===== src/rtl/fp_divider.sv =====
// fp_divider: iterative IEEE-754 single-precision divider, Q = A / B.
// Restoring division retires RADIX_BITS quotient bits per cycle (1 or 2),
// followed by a single normalize/round/special-case cycle.
// Subnormal inputs are treated as signed zero; subnormal results flush to zero.
// Build option: define FP_DIV_RNE_EN for round-to-nearest-even; otherwise the
// mantissa is truncated toward zero.
module fp_divider #(
    parameter int RADIX_BITS = 1
) (
    input  logic        clk,
    input  logic        rst,
    input  logic        start,
    input  logic [31:0] A,
    input  logic [31:0] B,
    output logic        busy,
    output logic        valid,
    output logic [31:0] Q,
    output logic [3:0]  flags
);

    localparam int          DIV_CYCLES = 26 / RADIX_BITS;
    localparam logic [4:0]  LAST_CYCLE = 5'(DIV_CYCLES - 1);
    localparam logic [31:0] CANON_NAN  = 32'h7FC0_0000;

    typedef enum logic [1:0] {
        IDLE,
        DIVIDE,
        NORM,
        DONE
    } state_t;

    state_t      state;
    state_t      state_next;
    logic        accept;

    logic [31:0] a_q;
    logic [31:0] b_q;
    logic [24:0] rem;
    logic [24:0] rem_next;
    logic [25:0] quo;
    logic [25:0] quo_next;
    logic [4:0]  cnt;
    logic [24:0] mb_ext;

    // Operand classification on the latched operands
    logic [7:0]  exp_a;
    logic [7:0]  exp_b;
    logic        sign;
    logic        a_zero, b_zero, a_inf, b_inf, a_nan, b_nan;

    logic signed [9:0] e_raw;
    logic signed [9:0] e_fin;
    logic [22:0]       mant;
    logic [22:0]       mant_fin;
`ifdef FP_DIV_RNE_EN
    logic              guard;
    logic              sticky;
    logic              round_up;
    logic              carry;
`endif

    logic [31:0] res_q;
    logic [3:0]  res_flags;

    assign exp_a  = a_q[30:23];
    assign exp_b  = b_q[30:23];
    assign sign   = a_q[31] ^ b_q[31];
    assign a_zero = (exp_a == 8'h00);
    assign b_zero = (exp_b == 8'h00);
    assign a_inf  = (exp_a == 8'hFF) && (a_q[22:0] == 23'h0);
    assign b_inf  = (exp_b == 8'hFF) && (b_q[22:0] == 23'h0);
    assign a_nan  = (exp_a == 8'hFF) && (a_q[22:0] != 23'h0);
    assign b_nan  = (exp_b == 8'hFF) && (b_q[22:0] != 23'h0);
    assign mb_ext = {2'b01, b_q[22:0]};

    assign busy  = (state == DIVIDE) || (state == NORM);
    assign valid = (state == DONE);

    // State register
    always_ff @(posedge clk) begin
        // NOTE: sequential state uses non-blocking assignments so every
        // register samples pre-edge values regardless of block ordering.
        if (rst) state <= IDLE;
        else     state <= state_next;
    end

    // Next-state logic; start is only honoured in IDLE and DONE
    always_comb begin
        // NOTE: defaults first so no path through the case infers a latch.
        state_next = state;
        accept     = 1'b0;
        case (state)
            IDLE: begin
                if (start) begin
                    accept     = 1'b1;
                    state_next = DIVIDE;
                end
            end
            DIVIDE: begin
                if (cnt == LAST_CYCLE) state_next = NORM;
            end
            NORM: state_next = DONE;
            DONE: begin
                if (start) begin
                    accept     = 1'b1;
                    state_next = DIVIDE;
                end else begin
                    state_next = IDLE;
                end
            end
            default: state_next = IDLE;
        endcase
    end

    // Operand latch and iteration registers
    always_ff @(posedge clk) begin
        // NOTE: datapath registers are deliberately not reset; they are
        // always loaded on accept before the FSM ever consumes them.
        if (accept) begin
            a_q <= A;
            b_q <= B;
            rem <= {2'b01, A[22:0]};
            quo <= '0;
            cnt <= '0;
        end else if (state == DIVIDE) begin
            rem <= rem_next;
            quo <= quo_next;
            cnt <= cnt + 5'd1;
        end
    end

    // Restoring division step, unrolled RADIX_BITS times per cycle
    always_comb begin
        rem_next = rem;
        quo_next = quo;
        for (int i = 0; i < RADIX_BITS; i++) begin
            if (rem_next >= mb_ext) begin
                rem_next = (rem_next - mb_ext) << 1;
                quo_next = {quo_next[24:0], 1'b1};
            end else begin
                rem_next = rem_next << 1;
                quo_next = {quo_next[24:0], 1'b0};
            end
        end
    end

    // Normalize the quotient, pick the biased exponent, then round
    always_comb begin
        if (quo[25]) begin
            mant  = quo[24:2];
            e_raw = $signed({2'b00, exp_a}) - $signed({2'b00, exp_b}) + 10'sd127;
        end else begin
            mant  = quo[23:1];
            e_raw = $signed({2'b00, exp_a}) - $signed({2'b00, exp_b}) + 10'sd126;
        end
`ifdef FP_DIV_RNE_EN
        guard    = quo[25] ? quo[1] : quo[0];
        sticky   = quo[25] ? (quo[0] | (|rem)) : (|rem);
        round_up = guard & (sticky | mant[0]);
        {carry, mant_fin} = {1'b0, mant} + {23'h0, round_up};
        e_fin    = carry ? e_raw + 10'sd1 : e_raw;
`else
        mant_fin = mant;
        e_fin    = e_raw;
`endif
    end

    // Special cases override the datapath; then exponent range checks
    always_comb begin
        res_q     = {sign, e_fin[7:0], mant_fin};
        res_flags = 4'b0000;
        if (a_nan || b_nan) begin
            res_q = CANON_NAN;
        end else if ((a_zero && b_zero) || (a_inf && b_inf)) begin
            res_q     = CANON_NAN;
            res_flags = 4'b1000;
        end else if (a_inf) begin
            res_q = {sign, 8'hFF, 23'h0};
        end else if (b_zero) begin
            res_q     = {sign, 8'hFF, 23'h0};
            res_flags = 4'b0100;
        end else if (b_inf || a_zero) begin
            res_q = {sign, 31'h0};
        end else if (e_fin >= 10'sd255) begin
            res_q     = {sign, 8'hFF, 23'h0};
            res_flags = 4'b0010;
        end else if (e_fin <= 10'sd0) begin
            res_q     = {sign, 31'h0};
            res_flags = 4'b0001;
        end
    end

    // Result registers, updated once per operation in NORM
    always_ff @(posedge clk) begin
        if (rst) begin
            Q     <= '0;
            flags <= '0;
        end else if (state == NORM) begin
            Q     <= res_q;
            flags <= res_flags;
        end
    end

endmodule


===== config.mk =====
export PLATFORM = ihp-sg13g2
export DESIGN_NAME = fp_divider
export DESIGN_NICKNAME = d
export VERILOG_FILES = /design/src/rtl/fp_divider.sv
export SDC_FILE = /design/constraint.sdc
export NUM_CORES = 1
export LEC_CHECK = 0
export BUFFER_PORTS_ARGS = -buffer_cell sg13g2_buf_1
export CORE_UTILIZATION = 45
export DETAILED_ROUTE_END_ITERATION = 16
export MAX_ROUTING_LAYER = Metal4
export PLACE_DENSITY_LB_ADDON = 0.3
export SYNTH_ARGS = -nofsm -noshare
export SYNTH_HDL_FRONTEND = slang
export SYNTH_SLANG_ARGS = --single-unit

===== constraint.sdc =====
create_clock -name clk -period 3.3 [get_ports clk]
set_input_delay 0.99 -clock clk [delete_from_list [all_inputs] [get_ports clk]]
set_output_delay 0.99 -clock clk [all_outputs]
set_load 0.01 [all_outputs]

After elaboration in Yosys (flattened, before gate mapping)
Cells that the tools add are included.
{"block": "totals", "ff_bits": 158, "latchBits": 0, "mem_bits_rw": 0, "mem_bits_ro": 0, "input_bits": 67, "out_inout_bits": 38, "wordCells": 72, "mem_count": 0}
{"block": "op_classes", "addsub": 5, "mul": 0, "n_div": 0, "magnitude_cmp": 3, "eq_ne": 8, "n_shift": 0, "mux": 26, "n_bitwise": 1, "reduce_logical": 20}
{"op": "31-bit 2-to-1 mux", "count": 5}
{"op": "23-bit 2-to-1 mux", "count": 3}
{"op": "32-bit 2-to-1 mux", "count": 2}
{"op": "23-bit logical NOT", "count": 2}
{"op": "23-bit nonzero test", "count": 2}
{"op": "25-bit by 24-bit greater-or-equal comparator with 1-bit output", "count": 1}
{"op": "25-bit 2-to-1 mux", "count": 1}
{"op": "24-bit subtractor", "count": 1}
{"op": "9-bit by 8-bit adder with 10-bit output (second input constant)", "count": 2}
{"op": "8-bit equality test (second input constant)", "count": 2}
{"op": "8-bit logical NOT", "count": 2}
{"op": "10-bit by 9-bit greater-or-equal comparator with 1-bit output (second input constant)", "count": 1}
{"op": "10-bit by 1-bit <= comparator with 1-bit output (second input constant)", "count": 1}
{"op": "10-bit 2-to-1 mux", "count": 1}
{"op": "8-bit by 8-bit subtractor with 9-bit output", "count": 1}
{"op": "2-bit 2-to-1 mux", "count": 4}
{"op": "4-bit 2-to-1 mux", "count": 2}
{"op": "2-bit one-hot mux with 4 select lines", "count": 1}
{"op": "1-bit logical AND", "count": 6}
{"op": "3-bit 2-to-1 mux", "count": 2}
{"op": "5-bit by 1-bit adder with 5-bit output (second input constant)", "count": 1}
{"op": "5-bit equality test (second input constant)", "count": 1}
{"op": "1-bit 2-to-1 mux", "count": 5}
{"op": "2-bit equality test (second input constant)", "count": 2}
{"op": "9 further kinds", "count": 12}

Longest topological paths before layout
Gate-level depths: netlist of run 1.
{"block": "logic_depth", "ltp_word": 11, "depth_mapped": 20, "depth_no_buf": 12}

Worst setup path after synthesis of run 1
OpenSTA, ideal clock, no wires.
{"block": "synth_timing", "path_type": "register -> register", "startpoint": "reg b_q[23]", "endpoint": "reg Q[10]", "setup_time_ns": 0.117, "arrival_ns": 2.334, "required_ns": 3.183, "setup_slack_ns": 0.849, "stages_incl_launch_ff": 19, "path_buffers": 6, "synth_period_minus_slack_ns": 2.451, "path_cell_list": "dfrbpq_1 > buf_8 > nor2b_2 > a221oi_1 > o21ai_1 > buf_4 > a21o_2 > buf_8 > nand2_2 > or4_1 > buf_4 > xor2_1 > xnor2_1 > mux2_1 > a221oi_1 > and4_1 > buf_8 > buf_8 > a21o_1"}
{"block": "synth_between", "elab_chain_cells": 11, "word_cells_on_any_way": 22, "classes_between": "3 x add/sub; 2 x order compare; 1 x eq/ne; 8 x mux; 8 x reduce/logical"}
{"element": "start: declaration", "line": "37", "text": "logic [31:0] b_q;"}
{"element": "start signal: assignment", "line": "121", "text": "b_q <= B;"}
{"element": "8-bit by 8-bit subtractor with 9-bit output", "line": "151, 154"}
{"element": "9-bit by 8-bit adder with 10-bit output (on tied branches)", "line": "154, 151"}
{"element": "10-bit 2-to-1 mux", "line": "149", "text": "if (quo[25]) begin"}
{"element": "10-bit by 1-bit <= comparator with 1-bit output", "line": "187", "text": "end else if (e_fin <= 10'sd0) begin"}
{"element": "31-bit 2-to-1 mux", "line": "187"}
{"element": "31-bit 2-to-1 mux", "line": "184", "text": "end else if (e_fin >= 10'sd255) begin"}
{"element": "31-bit 2-to-1 mux", "line": "182", "text": "end else if (b_inf || a_zero) begin"}
{"element": "31-bit 2-to-1 mux", "line": "179", "text": "end else if (b_zero) begin"}
{"element": "31-bit 2-to-1 mux", "line": "177", "text": "end else if (a_inf) begin"}
{"element": "32-bit 2-to-1 mux", "line": "174", "text": "end else if ((a_zero && b_zero) || (a_inf && b_inf)) begin"}
{"element": "32-bit 2-to-1 mux *", "line": "172", "text": "if (a_nan || b_nan) begin"}
{"element": "end signal: assignment", "line": "199", "text": "Q <= res_q;"}
{"element": "end: declaration", "line": "17", "text": "output logic [31:0] Q,"}
Mark *: on every way between the ends. The rest lies on a longest branch, timed or not.
A chain may end at the register's enable or synchronous reset.

Worst setup path after layout of run 1
{"block": "layout_timing", "startpoint": "reg a_q[23]", "endpoint": "reg Q[9]"}
{"block": "layout_between", "elab_chain_cells": 11, "word_cells_on_any_way": 22, "classes_between": "3 x add/sub; 2 x order compare; 1 x eq/ne; 8 x mux; 8 x reduce/logical"}
{"element": "start: declaration", "line": "36", "text": "logic [31:0] a_q;"}
{"element": "start signal: assignment", "line": "120", "text": "a_q <= A;"}
{"element": "8-bit by 8-bit subtractor with 9-bit output", "line": "151, 154"}
{"element": "9-bit by 8-bit adder with 10-bit output (on tied branches)", "line": "154, 151"}
{"element": "10-bit 2-to-1 mux", "line": "149"}
{"element": "10-bit by 1-bit <= comparator with 1-bit output", "line": "187"}
{"element": "31-bit 2-to-1 mux", "line": "187"}
{"element": "31-bit 2-to-1 mux", "line": "184"}
{"element": "31-bit 2-to-1 mux", "line": "182"}
{"element": "31-bit 2-to-1 mux", "line": "179"}
{"element": "31-bit 2-to-1 mux", "line": "177"}
{"element": "32-bit 2-to-1 mux", "line": "174"}
{"element": "32-bit 2-to-1 mux *", "line": "172"}
Marks and branches as above.

==> impl_metrics.json, run 1 <==
{
  "synth_cell_types": 36,
  "slew-limit-headroom_pct": 81.52,
  "dr.first_iter.drc_count": 361,
  "p_leak_uw": 1.130,
  "fmax_ghz": 0.3255,
  "drive_above_1_share_pct": 4.170,
  "vias_per_cell": 5.763,
  "cts-htree-levels": 5,
  "nNetsFinal": 1434,
  "rows": 50,
  "min_period_ps": 3072,
  "port_buffers": 104,
  "worst_hold_slack_ps": 283.7,
  "grt_setup_unrepaired": "no",
  "synth-seq-cells": 158,
  "final_cell_mix": "176 x buf_1, 158 x dfrbpq_1, 158 x tiehi, 128 x o21ai_1, 102 x nand2_1",
  "ios": 105,
  "cp_max_fo": 8,
  "area_growth_pct": 18.34,
  "wl_per_cell_um": 23.71,
  "gp_congestion": 0.5994,
  "violations": "fanout limit",
  "fp.dieH_um": 229.0,
  "grt_pass1_vias": 8102,
  "grt_pass1_wl_mm": 50.90,
  "antenna_found_initial": 0,
  "cts_tree": "done",
  "antenna_cells": 0,
  "slew_viol_final": 0,
  "vdd_drop_max_mv": 5.471,
  "grt.total_usage_pct": 11.33,
  "slowest_stage": "and4_2",
  "ys_warn_count": 1,
  "final.setup_skew_ps": 8.865,
  "core_mm2": 0.03656,
  "tapCellCount": 0,
  "yosysSeqAreaShare_pct": 45.72,
  "synth_top_cell_by_area": "dfrbpq_1",
  "clockBufferDepth": 3,
  "drcViolationCount": 0,
  "final_common_cell": "buf_1",
  "drv_fanout": 1,
  "insertion_delay_ps": 370,
  "dieArea_mm2": 0.05243,
  "root_buffer": "buf_8",
  "yosys-top-cells-area": "dfrbpq_1 46%, o21ai_1 6.9%, mux2_1 5.7%",
  "initial_core_util_pct": 46.31,
  "crit_type": "register to register",
  "start_kind": "register",
  "ctsHoldBuffers": 0,
  "die_x_um": 229.0,
  "syn_area_per_cell_um2": 15.69,
  "status": "finished, violations left",
  "finalHoldViolCount": 0,
  "first_pass_iters": 5,
  "dp_hpwl_mm": 25.43,
  "yosys_most_used_dff": "dfrbpq_1",
  "end_kind": "register",
  "wl_mm": 32.41,
  "synthesis.area_mm2": 0.01693,
  "cts_sinks": 158,
  "overflow": 0,
  "crit_arrival_ps": 3320,
  "post-route-period-util_pct": 93.11,
  "yosysTopAreaCellShare_pct": 45.72,
  "hp-class": "register to register",
  "grt_start_max_net_pins": 17,
  "tns_ps": 0,
  "finalSetupViolations": 0,
  "required_ps": 3550,
  "numCtsBuffers": 49,
  "p_per_area_mw_per_mm2": 343.5,
  "postRouteAntennaNets": 0,
  "drv_cap": 0,
  "cts.clk_slew.worst_paths_ps": 30,
  "synthCells": 1079,
  "worst_slew_pin_slew_ps": 463.4,
  "vias": 7878,
  "cp_slowest_stage_delay_ps": 310,
  "path_cells": "nor2b_2, a221oi_1, o21ai_1, a21oi_2, mux2_1, or4_1, xor2_1, xnor2_1, mux2_1, a221oi_1, and4_2, buf_1, a21o_1"
}
where the power goes:
part           switching (uW)  internal, uW
combinational             907           713
clock                     653          1440
sequential                227          2940
total                    1790          5090
synthesized netlist by cell type, types with 10 or more instances:
cell	count
nand2b_1	30
nor4_1	25
a21oi_1	36
nor3_1	21
a221oi_1	25
buf_2	13
or2_1	10
a21o_1	34
nor2b_1	18
xor2_1	24
inv_1	64
buf_1	75
o21ai_1	128
nand4_1	18
xnor2_1	45
nor2_1	48
and2_1	38
a22oi_1	32
nand3_1	42
dfrbpq_1	158
nand2_1	102
mux2_1	53
flip-flops by register name, summed over array words and instances, names as in the netlist:
register	flops
state	2
quo	26
Q	32
rem	25
flags	4
cnt	5
b_q	32
a_q	32
metal layers:
metal	vias up	wire [um]	track usage, %
Metal5	-	0	-
Metal3	142	14000	12.86
Metal4	0	869	0.1168
Metal2	3477	17540	20.63
Metal1	4259	-	-
final cells by class:
class                      count  area (um^2)
clock buffer                  49         1504
clock inverter                 2        10.89
fill                        2070        16530
inverter                      64        348.4
multi-input combinational    759         7998
sequential                   158         7740
tie                          158         1147
timing repair buffer         177         1286
path summary, 6_finish.rpt:
| check | startpoint | to | slack [ps] | cells past startpoint |
|---|---|---|---|---|
| setup / recovery | a_q[23] | Q[9] | 230 | 13 |
| hold / removal | quo[1] | quo[1] | 280 | 2 |
| setup reg to reg | a_q[23] | Q[9] | 230 | 13 |
| hold reg to reg | quo[1] | quo[1] | 280 | 2 |
cell families (layout without fill, tap and decap cells):
family          Yosys count  in the layout  synth area share (%)
xor+xnor                 69             69                 5.916
other cells               1            158               0.04287
buf+inv                 161            292                 7.009
flops                   158            158                 45.72
simple gates            380            380                 19.92
compound gates          257            257                 15.71
mux                      53             53                 5.680
metrics by stage:
stage	power, uW	cell area [um^2]	setup slack [ps]	util, %	instances
3_5_place_dp	4781	18500	215.3	50.61	1314
5_1_grt	7231	20030	31.74	54.80	1367
2_1_floorplan	4483	18070	849.4	-	1236
4_1_cts	6907	20020	197.4	54.75	1365
3_3_place_gp	4743	18500	320.8	50.61	1314
6_report	6882	20030	227.5	54.80	1367
critical path: cells and delay by family (launching register included):
kind / cells / cell delay (ps)
compound gates: 5 / 1040
simple gates: 3 / 700
mux: 2 / 450
xor+xnor: 2 / 320
flops: 1 / 260
buf+inv: 1 / 190
repair_timing:
action | in CTS | in global routing
gates resized for setup | 0 | 1
endpoints found under the setup margin | 0 | 8
setup buffers | 0 | 2
Note: power is estimated with default switching activity, not from simulation.
==> inputs of run 2 (changes only) <==
SETUP_SLACK_MARGIN = 0.3   (was unset)
==> run 2 against run 1 <==
The run still ends with fanout limit unresolved. Wire length rose by 0.23%. Maximum frequency grew 8.1%. Clock skew is 0.50 ps lower. Via count increased by 0.65%. Total power rose by 0.19%. Sequential share of layout area down 0.077 points. Setup slack improved by 230 ps. Sequential power about the same. Non-clock buffer count up 4. Critical path type unchanged. Critical endpoint unchanged.
==> impl_metrics.json, run 2 (synthesis gave the netlist of run 1 again) <==
{
  "slew_viol_final": 0,
  "gp_congestion": 0.5994,
  "first_pass_iters": 5,
  "worstHoldStart": "quo[1]",
  "dr.first_iter.drc_count": 372,
  "p_leak_uw": 1.128,
  "area_growth_pct": 18.57,
  "cts_sinks": 158,
  "holdPathStages": 2,
  "power_frac_clock_pct": 30.4,
  "insertion_delay_ps": 370,
  "port_buffers": 104,
  "grt_pass1_vias": 8105,
  "regArea_mm2": 0.007740,
  "tapCellCount": 0,
  "core_mm2": 0.03656,
  "p_sw_share_pct": 26.03,
  "use_metal4_pct": 0.07508,
  "fp.dieH_um": 229.0,
  "end_kind": "register",
  "metal2_usage_pct": 20.73,
  "final_common_cell": "buf_1",
  "wl_per_cell_um": 23.69,
  "wl_mm": 32.48,
  "min_period_ps": 2841,
  "tns_ps": 0,
  "r2r_slack_ps": 460,
  "post-route-period-util_pct": 86.10,
  "die_x_um": 229.0,
  "reg_top3": "Q: 32 flops, a_q: 32 flops, b_q: 32 flops",
  "vias_per_cell": 5.783,
  "rows": 50,
  "drv_cap": 0,
  "p_per_area_mw_per_mm2": 343.5,
  "antenna_found_initial": 0,
  "fmax_ghz": 0.3520,
  "initial_core_util_pct": 46.31,
  "vias": 7929,
  "finalHoldViolCount": 0,
  "r2r-start": "b_q[23]",
  "cts_tree": "done",
  "n_fill_cell": 2071,
  "multiInputGateArea_mm2": 0.008003,
  "drcViolationCount": 0,
  "hold_end": "quo[1]",
  "layout_setup_ws_ps": 458.9,
  "final_cell_mix": "177 x buf_1, 158 x dfrbpq_1, 158 x tiehi, 128 x o21ai_1, 102 x nand2_1",
  "clockBufferDepth": 3,
  "finalSetupViolations": 0,
  "drive_above_1_share_pct": 4.449,
  "root_buffer": "buf_8",
  "grt_start_max_net_pins": 17,
  "cts.clk_slew.worst_paths_ps": 30,
  "start_kind": "register",
  "grt_util_metal3_pct": 12.86,
  "cts-htree-levels": 5,
  "grt.total_usage_pct": 11.35,
  "required_ps": 3550,
  "vdd_drop_max_mv": 5.510,
  "overflow": 0,
  "reg2reg_to": "Q[9]",
  "rr_worst_depth": 14,
  "slew-limit-headroom_pct": 81.24,
  "top_usage_layer": "Metal2",
  "drv_fanout": 1,
  "ios": 105,
  "postRouteAntennaNets": 0,
  "final.setup_skew_ps": 8.361,
  "dieArea_mm2": 0.05243,
  "hp-class": "register to register",
  "antenna_cells": 0,
  "worst_slew_pin_slew_ps": 470.4,
  "violations": "fanout limit",
  "final_cells": 1371,
  "pwr-share-comb_pct": 23.6,
  "dp_cells": 1314,
  "crit_type": "register to register",
  "p_int_uw": 5099,
  "grt_setup_unrepaired": "no",
  "numCtsBuffers": 49,
  "post-place-ws_ps": 215.3,
  "grt_pass1_wl_mm": 51.00,
  "cp_max_fo": 8,
  "switchingPower_uw": 1795,
  "sequentialPowerShare_pct": 46.0,
  "worst_hold_slack_ps": 283.7,
  "dp_hpwl_mm": 25.43,
  "nNetsFinal": 1438,
  "status": "finished, violations left",
  "crit_arrival_ps": 3090
}
-- run 2: worst max-delay path, stage by stage, from the launching register on --
cell and delay, ps:
dfrbpq_1 220, nor2b_2 190, a221oi_1 130, o21ai_1 190, buf_1 120, a21o_1 130, mux2_1 190, or4_1 250
xor2_1 180, xnor2_1 140, mux2_1 210, a221oi_1 190, and4_2 300, buf_2 160, a21o_1 120
-- run 2: power groups by stage --
stage	clock, uW	sequential [uW]	combinational, uW
after detailed placement	0	3190	1590
after CTS	2130	3170	1610
after floorplan	0	3040	1440
final	2090	3170	1630
after global placement	0	3180	1560
after global routing	2220	3200	1820
-- run 2: per-stage QoR --
step / util (%) / instance area [um^2] / power (uW)
floorplan: - / 18070 / 4483
global placement: 50.61 / 18500 / 4743
detailed placement: 50.61 / 18500 / 4781
CTS: 54.82 / 20040 / 6911
global route: 54.91 / 20070 / 7241
finish: 54.91 / 20070 / 6895
-- run 2: worst max path at each step --
stage / endpoint / depth (start not counted) / slack (ps) / startpoint
2_1_floorplan: Q[10] / 18 / 850 / b_q[23]
3_3_place_gp: Q[10] / 13 / 320 / a_q[23]
3_5_place_dp: Q[11] / 13 / 220 / b_q[23]
4_1_cts: Q[11] / 13 / 340 / a_q[23]
5_1_grt: Q[10] / 14 / 310 / b_q[23]
6_report: Q[9] / 14 / 460 / b_q[23]
-- run 2: timing repair --
action                                  in CTS  in global routing
setup buffers                                3                  3
hold buffers                                 0                  0
endpoints found under the setup margin      13                 31
pin swaps                                    1                  3
gates resized for setup                      1                  3
-- run 2: final cells by class --
type | count | area share (%)
clock buffers | 49 | 7.493
tie cells | 158 | 5.712
multi-input cells | 759 | 39.87
flip-flops and latches | 158 | 38.56
inverters | 64 | 1.735
clock inverters | 2 | 0.05423
repair buffers | 181 | 6.580
-- run 2: metal layers --
metal / wire length (um) / part of all wire [%]
Metal2: 17540 / 54
Metal5: 0 / 0
Metal4: 880 / 2.7
Metal3: 14060 / 43
